[config.mk]
export PLATFORM = asap7
export DESIGN_NAME = layer_engine
export DESIGN_NICKNAME = d
export VERILOG_FILES = /design/src/rtl/layer_engine.sv
export SDC_FILE = /design/constraint.sdc
export NUM_CORES = 1
export LEC_CHECK = 0
export BUFFER_PORTS_ARGS = -buffer_cell BUFx2_ASAP7_75t_R
export CORE_ASPECT_RATIO = 1.4
export CORE_MARGIN = 1.5
export CORE_UTILIZATION = 55
export CORNER = TC
export CTS_CLUSTER_SIZE = 20
export DETAILED_ROUTE_END_ITERATION = 12
export PLACE_DENSITY_LB_ADDON = 0.12
export REMOVE_ABC_BUFFERS = 1
export SETUP_SLACK_MARGIN = 50.0
export SYNTH_ARGS = -nofsm -noshare
export SYNTH_HDL_FRONTEND = slang
export SYNTH_SLANG_ARGS = --single-unit
[constraint.sdc]
# times in ps, capacitances in fF
create_clock -name clk -period 2860 [get_ports clk]
set_input_delay 715 -clock clk [delete_from_list [all_inputs] [get_ports clk]]
set_output_delay 715 -clock clk [all_outputs]
set_load 10 [all_outputs]
[src/rtl/layer_engine.sv]
// ---------------------------------------------------------------------------
// layer_engine
//
// Serial evaluator for up to LAYER_DEPTH fully-connected layers of LAYER_SIZE
// neurons that share one neuron array. Layer 0 takes its input vector from a
// valid/ready sample stream. Each later layer takes its input from the
// activated results of the previous layer, which circulate through a shift
// register. The final layer's activated results leave through a valid/ready
// stream, neuron 0 first.
//
// Per layer the engine spends 1 cycle in CLEAR, LAYER_SIZE steps in ACCUM and
// 1 cycle in STORE. During ACCUM the engine presents (layer, node) to an
// external combinational weight store. The store returns one weight per
// neuron in the same cycle.
//
// Optional build macro: LAYER_BIAS_EN
//   When defined, the engine gains port b, which carries one signed bias per
//   neuron for the current layer. CLEAR preloads each accumulator with its
//   bias, aligned to the fixed-point format. When undefined, CLEAR zeroes the
//   accumulators.
//
// Ports
//   clk         in   rising-edge clock
//   rst_n       in   asynchronous active-low reset
//   start       in   one-cycle run request, sampled only while idle
//   num_layers  in   layer count for this run; 0 -> 1, values above
//                    LAYER_DEPTH are clamped to LAYER_DEPTH
//   in_data     in   signed input sample (consumed in layer 0 only)
//   in_valid    in   in_data valid
//   in_ready    out  engine accepts in_data
//   layer       out  weight-store layer address
//   node        out  weight-store input-index address
//   w           in   LAYER_SIZE signed weights; slice i drives neuron i
//   b           in   (LAYER_BIAS_EN only) LAYER_SIZE signed biases
//   out_data    out  activated result of the final layer
//   out_valid   out  out_data valid
//   out_ready   in   downstream accepts out_data
//   busy        out  high from start acceptance until the run ends
//   done        out  one-cycle pulse after the last output handshake
// ---------------------------------------------------------------------------
module layer_engine #(
    parameter int  LAYER_SIZE  = 4,
    parameter int  LAYER_DEPTH = 4,
    parameter int  BIT_SIZE    = 8,
    parameter int  FRAC_BITS   = 4,
    parameter int  ACT         = 1,
    localparam int NL_W        = $clog2(LAYER_DEPTH + 1),
    localparam int LY_W        = (LAYER_DEPTH > 1) ? $clog2(LAYER_DEPTH) : 1,
    localparam int ND_W        = $clog2(LAYER_SIZE)
) (
    input  logic                           clk,
    input  logic                           rst_n,
    input  logic                           start,
    input  logic [NL_W-1:0]                num_layers,
    input  logic [BIT_SIZE-1:0]            in_data,
    input  logic                           in_valid,
    output logic                           in_ready,
    output logic [LY_W-1:0]                layer,
    output logic [ND_W-1:0]                node,
    input  logic [LAYER_SIZE*BIT_SIZE-1:0] w,
`ifdef LAYER_BIAS_EN
    input  logic [LAYER_SIZE*BIT_SIZE-1:0] b,
`endif
    output logic [BIT_SIZE-1:0]            out_data,
    output logic                           out_valid,
    input  logic                           out_ready,
    output logic                           busy,
    output logic                           done
);

    // The accumulator is wide enough to hold LAYER_SIZE full-precision
    // products, so it cannot overflow inside a layer.
    localparam int ACC_W = 2 * BIT_SIZE + $clog2(LAYER_SIZE);

    localparam logic signed [ACC_W-1:0] SAT_MAX = ACC_W'((2 ** (BIT_SIZE - 1)) - 1);
    localparam logic signed [ACC_W-1:0] SAT_MIN = ACC_W'(-(2 ** (BIT_SIZE - 1)));

    typedef enum logic [2:0] {
        S_IDLE,
        S_CLEAR,
        S_ACCUM,
        S_STORE,
        S_DRAIN
    } state_t;

    state_t                      state;
    state_t                      state_next;

    logic [NL_W-1:0]             layers_q;     // effective layer count of this run
    logic [NL_W-1:0]             layers_eff;   // num_layers after clamping

    logic signed [ACC_W-1:0]     acc     [LAYER_SIZE];
    logic signed [BIT_SIZE-1:0]  shifter [LAYER_SIZE];
    logic signed [BIT_SIZE-1:0]  w_arr   [LAYER_SIZE];
    logic signed [2*BIT_SIZE-1:0] prod   [LAYER_SIZE];
    logic signed [BIT_SIZE-1:0]  x_sel;

    logic                        first_layer;
    logic                        last_node;
    logic                        last_layer;
    logic                        beat;
    logic                        out_fire;

    // -----------------------------------------------------------------------
    // Arithmetic helpers
    // -----------------------------------------------------------------------
    function automatic logic signed [BIT_SIZE-1:0] act_fn(
        input logic signed [BIT_SIZE-1:0] v
    );
        if ((ACT == 1) && (v < 0)) begin
            return '0;
        end
        return v;
    endfunction

    // Arithmetic shift floors the result toward minus infinity. The result is
    // then clamped into the signed BIT_SIZE range.
    function automatic logic signed [BIT_SIZE-1:0] sat_fn(
        input logic signed [ACC_W-1:0] a
    );
        logic signed [ACC_W-1:0] s;
        s = a >>> FRAC_BITS;
        if (s > SAT_MAX) begin
            return BIT_SIZE'(SAT_MAX);
        end
        if (s < SAT_MIN) begin
            return BIT_SIZE'(SAT_MIN);
        end
        return s[BIT_SIZE-1:0];
    endfunction

    // -----------------------------------------------------------------------
    // Combinational datapath
    // -----------------------------------------------------------------------
    always_comb begin
        for (int i = 0; i < LAYER_SIZE; i++) begin
            w_arr[i] = $signed(w[i*BIT_SIZE +: BIT_SIZE]);
        end
    end

    always_comb begin
        if (num_layers == '0) begin
            layers_eff = NL_W'(1);
        end else if (num_layers > NL_W'(LAYER_DEPTH)) begin
            layers_eff = NL_W'(LAYER_DEPTH);
        end else begin
            layers_eff = num_layers;
        end
    end

    assign first_layer = (layer == '0);
    assign last_node   = (node == ND_W'(LAYER_SIZE - 1));
    assign last_layer  = ((NL_W'(layer) + NL_W'(1)) == layers_q);

    // Layer 0 advances only on a stream beat. Later layers read their operand
    // from the shifter, so they step every ACCUM cycle.
    assign beat     = (state == S_ACCUM) && (!first_layer || in_valid);
    assign out_fire = (state == S_DRAIN) && out_ready;

    // Layer 0 consumes raw samples. Later layers consume the activated output
    // of the previous layer.
    assign x_sel = first_layer ? $signed(in_data) : act_fn(shifter[0]);

    always_comb begin
        for (int i = 0; i < LAYER_SIZE; i++) begin
            prod[i] = x_sel * w_arr[i];
        end
    end

    // -----------------------------------------------------------------------
    // FSM: state register
    // -----------------------------------------------------------------------
    // NOTE: every clocked block uses non-blocking assignments and an async
    // active-low reset, so all flops update together from pre-edge values.
    always_ff @(posedge clk or negedge rst_n) begin
        if (!rst_n) begin
            state <= S_IDLE;
        end else begin
            state <= state_next;
        end
    end

    // -----------------------------------------------------------------------
    // FSM: next-state logic
    // -----------------------------------------------------------------------
    always_comb begin
        // NOTE: the default assignment up front keeps this block free of
        // inferred latches when no branch below fires.
        state_next = state;
        case (state)
            S_IDLE:  if (start)                state_next = S_CLEAR;
            S_CLEAR:                           state_next = S_ACCUM;
            S_ACCUM: if (beat && last_node)    state_next = S_STORE;
            S_STORE:                           state_next = last_layer ? S_DRAIN : S_CLEAR;
            S_DRAIN: if (out_fire && last_node) state_next = S_IDLE;
            default:                           state_next = S_IDLE;
        endcase
    end

    // -----------------------------------------------------------------------
    // FSM: outputs
    // -----------------------------------------------------------------------
    always_comb begin
        in_ready  = 1'b0;
        out_valid = 1'b0;
        out_data  = '0;
        busy      = (state != S_IDLE);
        case (state)
            S_ACCUM: in_ready = first_layer;
            S_DRAIN: begin
                out_valid = 1'b1;
                out_data  = act_fn(shifter[0]);
            end
            default: ;
        endcase
    end

    // -----------------------------------------------------------------------
    // Sequential datapath: addresses, accumulators, result shifter, done
    // -----------------------------------------------------------------------
    // NOTE: acc and shifter are small flop banks rather than RAM, so they take
    // the async reset like any other register.
    always_ff @(posedge clk or negedge rst_n) begin
        if (!rst_n) begin
            layer    <= '0;
            node     <= '0;
            layers_q <= '0;
            done     <= 1'b0;
            for (int i = 0; i < LAYER_SIZE; i++) begin
                acc[i]     <= '0;
                shifter[i] <= '0;
            end
        end else begin
            done <= 1'b0;
            case (state)
                S_IDLE: begin
                    if (start) begin
                        layers_q <= layers_eff;
                        layer    <= '0;
                        node     <= '0;
                    end
                end

                S_CLEAR: begin
                    node <= '0;
                    for (int i = 0; i < LAYER_SIZE; i++) begin
`ifdef LAYER_BIAS_EN
                        acc[i] <= ACC_W'($signed(b[i*BIT_SIZE +: BIT_SIZE])) <<< FRAC_BITS;
`else
                        acc[i] <= '0;
`endif
                    end
                end

                S_ACCUM: begin
                    if (beat) begin
                        node <= node + 1'b1;
                        for (int i = 0; i < LAYER_SIZE; i++) begin
                            acc[i] <= acc[i] + ACC_W'(prod[i]);
                        end
                        // Move the next input of this layer into slot 0.
                        if (!first_layer) begin
                            for (int i = 0; i < LAYER_SIZE - 1; i++) begin
                                shifter[i] <= shifter[i+1];
                            end
                            shifter[LAYER_SIZE-1] <= '0;
                        end
                    end
                end

                S_STORE: begin
                    node <= '0;
                    for (int i = 0; i < LAYER_SIZE; i++) begin
                        shifter[i] <= sat_fn(acc[i]);
                    end
                    if (!last_layer) begin
                        layer <= layer + 1'b1;
                    end
                end

                S_DRAIN: begin
                    if (out_fire) begin
                        for (int i = 0; i < LAYER_SIZE - 1; i++) begin
                            shifter[i] <= shifter[i+1];
                        end
                        shifter[LAYER_SIZE-1] <= '0;
                        if (last_node) begin
                            node <= '0;
                            done <= 1'b1;
                        end else begin
                            node <= node + 1'b1;
                        end
                    end
                end

                default: ;
            endcase
        end
    end

endmodule
==> run summary <==
Outcome - completed
Cell count after synthesis - 2091
IO buf count - 62
M3 wire len - 3198 um
Yosys reg bits - 115
Distinct cells, synth - 39
Setup TNS - 0 ps
Core area - 470.9 um^2
FP Rows - 95
CTS tree - built
Die Ht - 28.78 um
Final WS setup - 1245 ps
Layout Area Growth over Synthesis - 6.141%
Half-perimeter wire length after detailed placement - 4234 um
Final period util - 56.48%
CP max FO - 48
CP Capture Type - register
Mean routed wirelength per cell - 2.319 um
Vias in the first global route - 17090
Worst Max-Slew Pin Slew - 251.3 ps
Die width - 21.42 um
1st-pass router iterations - 4
# DRC - 0
Biggest area consumer among synthesized cells - FAx1
Largest net degree at the start of global routing - 59
Die area - 616.4 um^2
Crit path DAT - 1680 ps
Max Root-Sink Buffers - 2
PostCTS Resize Cnt - 0
F_max - 0.6191 GHz
Worst Hold Class - register to register
CP max-delay cell - FAx1
Final hold slack - 55.94 ps
M4 routed WL - 422 um
Share of cells above drive strength 1 - 34.55%
Final wirelength - 5568 um
Clock sink total - 115
First-pass GRT wire length - 8850 um
Clock root cell - BUFx8
M2 wire length - 1834 um
H-Tree Depth - 4
Yosys top cell area share - 19.46%
Number of setup violations in the final report - 0
GRT Total Usage - 11.18%
Final net count - 2496
CP startpoint kind - primary input
Setup WS pre-CTS - 1176 ps
DR vias/cell - 7.256
RSZ-0062 raised after global routing - no
Final hold viol count - 0
Ant diodes - 0
Max-Slew Margin vs Limit - 21.47%
Initial Utilization - 55.46%
Setup CP Type - primary input to register
Final slew viol count - 0
Max_cap viols - 0
Synth top area cells - FAx1 (19%), DFFASRHQNx1 (17%), XNOR2x2 (14%), INVx1 (6.3%), AND2x2 (6.2%)
Max stage delay on crit path - 81 ps
Most frequent CP cell - FAx1
Boundary pin count - 64
Clock Latency Late Sink - 79 ps
CTS hold repair buffers - 0
Total number of vias - 17420
Post-CTS Setup Bufs - 0
CTS clock-pin slew for the worst setup and hold paths - 12 ps
Netlist Area Pre-Place - 261.2 um^2
Sequential share of the synthesized area - 16.69%
Grt total ovfl - 0
Gpl congestion - 0.5900
Tmin final - 1615 ps
Post-route antenna net violation count - 0
Fillers - 2662
CP required - 2925 ps
Skew final - 6.535 ps
Mean Syn Cell Area - 0.1249 um^2
Total CTS buffers - 17
Syn. warnings - 1
1st-iter DRT viols - 355
-- cell usage in the layout, fill, tap and decap left out, types with 32 or more instances in the layout --
cell           n
NAND2x1      133
INVx1        377
OR2x2         47
AO21x1       127
BUFx2         62
XOR2x2        62
XNOR2x2      221
OAI22x1       37
TIEHIx1      115
OAI21x1       32
OA211x2       41
AOI21x1       37
AND2x2       184
FAx1         249
DFFASRHQNx1  115
NOR2x1        49
MAJx2         54
OA21x2        40
AND3x1        55
-- synth_stat cells (all sizes together) --
cell       count
XOR2          62
NOR2          49
OA31           2
OR5            1
AO31           2
MAJ           54
AND3          56
OR4           10
NOR3           1
INV          377
AOI221         3
AND4          15
OAI21         32
NAND2        133
OR3           31
DFFASRHQN    115
AO221          7
AO22          30
OAI22         37
FA           249
BUF           99
AO21         127
OA21          40
AOI21         37
AND2         184
XNOR2        224
OA22           2
AO32          14
OA211         41
AOI22          1
NAND3          2
OR2           47
AO211          3
TIELO          1
AOI211         2
TIEHI          1
-- stage by stage --
step	instance area (um^2)	utilization, %	cells
6_report	277.2	58.86	2401
5_1_grt	277.2	58.86	2401
4_1_cts	277.2	58.86	2401
3_5_place_dp	270.0	57.34	2370
3_3_place_gp	270.0	57.34	2370
2_1_floorplan	258.9	-	2106
-- sequential cells by signal, summed over array words and instances, names as in the netlist --
name	cells
shifter	32
state	3
layers_q	3
layer	2
node	2
done	1
acc	72
-- cell type report --
type	instances	area, um^2	share of cell area, %
multi-input cells	1498	193.7	69.89
flip-flops and latches	115	43.59	15.73
inverters	377	16.49	5.949
clock buffers	25	6.721	2.425
repair buffers	74	5.584	2.014
well taps	190	5.540	1.999
tie cells	116	5.074	1.830
clock inverters	6	0.4666	0.1683
-- final timing paths --
kind	slack, ps	startpoint	end	cells past startpoint
min reg2reg	56	shifter[5]	shifter[5]	1
max	1245	in_data[1]	acc[34]	26
max in group asynchronous	2117	rst_n	acc[27]	2
max reg2reg	1748	layer[1]	acc[34]	26
min	56	shifter[5]	shifter[5]	1
min in group asynchronous	665	rst_n	acc[50]	2
-- layer usage --
| layer | share of wire [%] | global-route usage, % | up-vias |
|---|---|---|---|
| M1 | - | - | 6150 |
| M2 | 33 | 23.37 | 10340 |
| M3 | 57 | 26.39 | 875 |
| M4 | 7.6 | 1.610 | 53 |
| M5 | 2.0 | 2.291 | 2 |
| M6 | 0 | 0 | 0 |
| M7 | 0 | 0 | - |
-- cells by family after synthesis --
family,count (synthesis),synth area share [%]
xor gates and xnor gates,286,17.58
buffers and inverters,476,9.094
AOI/OAI and AO/OA,380,16.47
adders and majority gates,303,22.17
other,2,0.03350
and+or+nand+nor,529,17.96
DFF,115,16.69
-- worst max-delay path, delay by kind of cell --
| kind | cells | cell delay, ps |
|---|---|---|
| adders and majority gates | 8 | 382 |
| AOI/OAI and AO/OA | 6 | 204 |
| and+or+nand+nor | 6 | 187 |
| buffers and inverters | 6 | 168 |
Power is left out: the tool's default activity adds up to more than one toggle a clock period on the data nets, which glitch-free logic cannot reach.
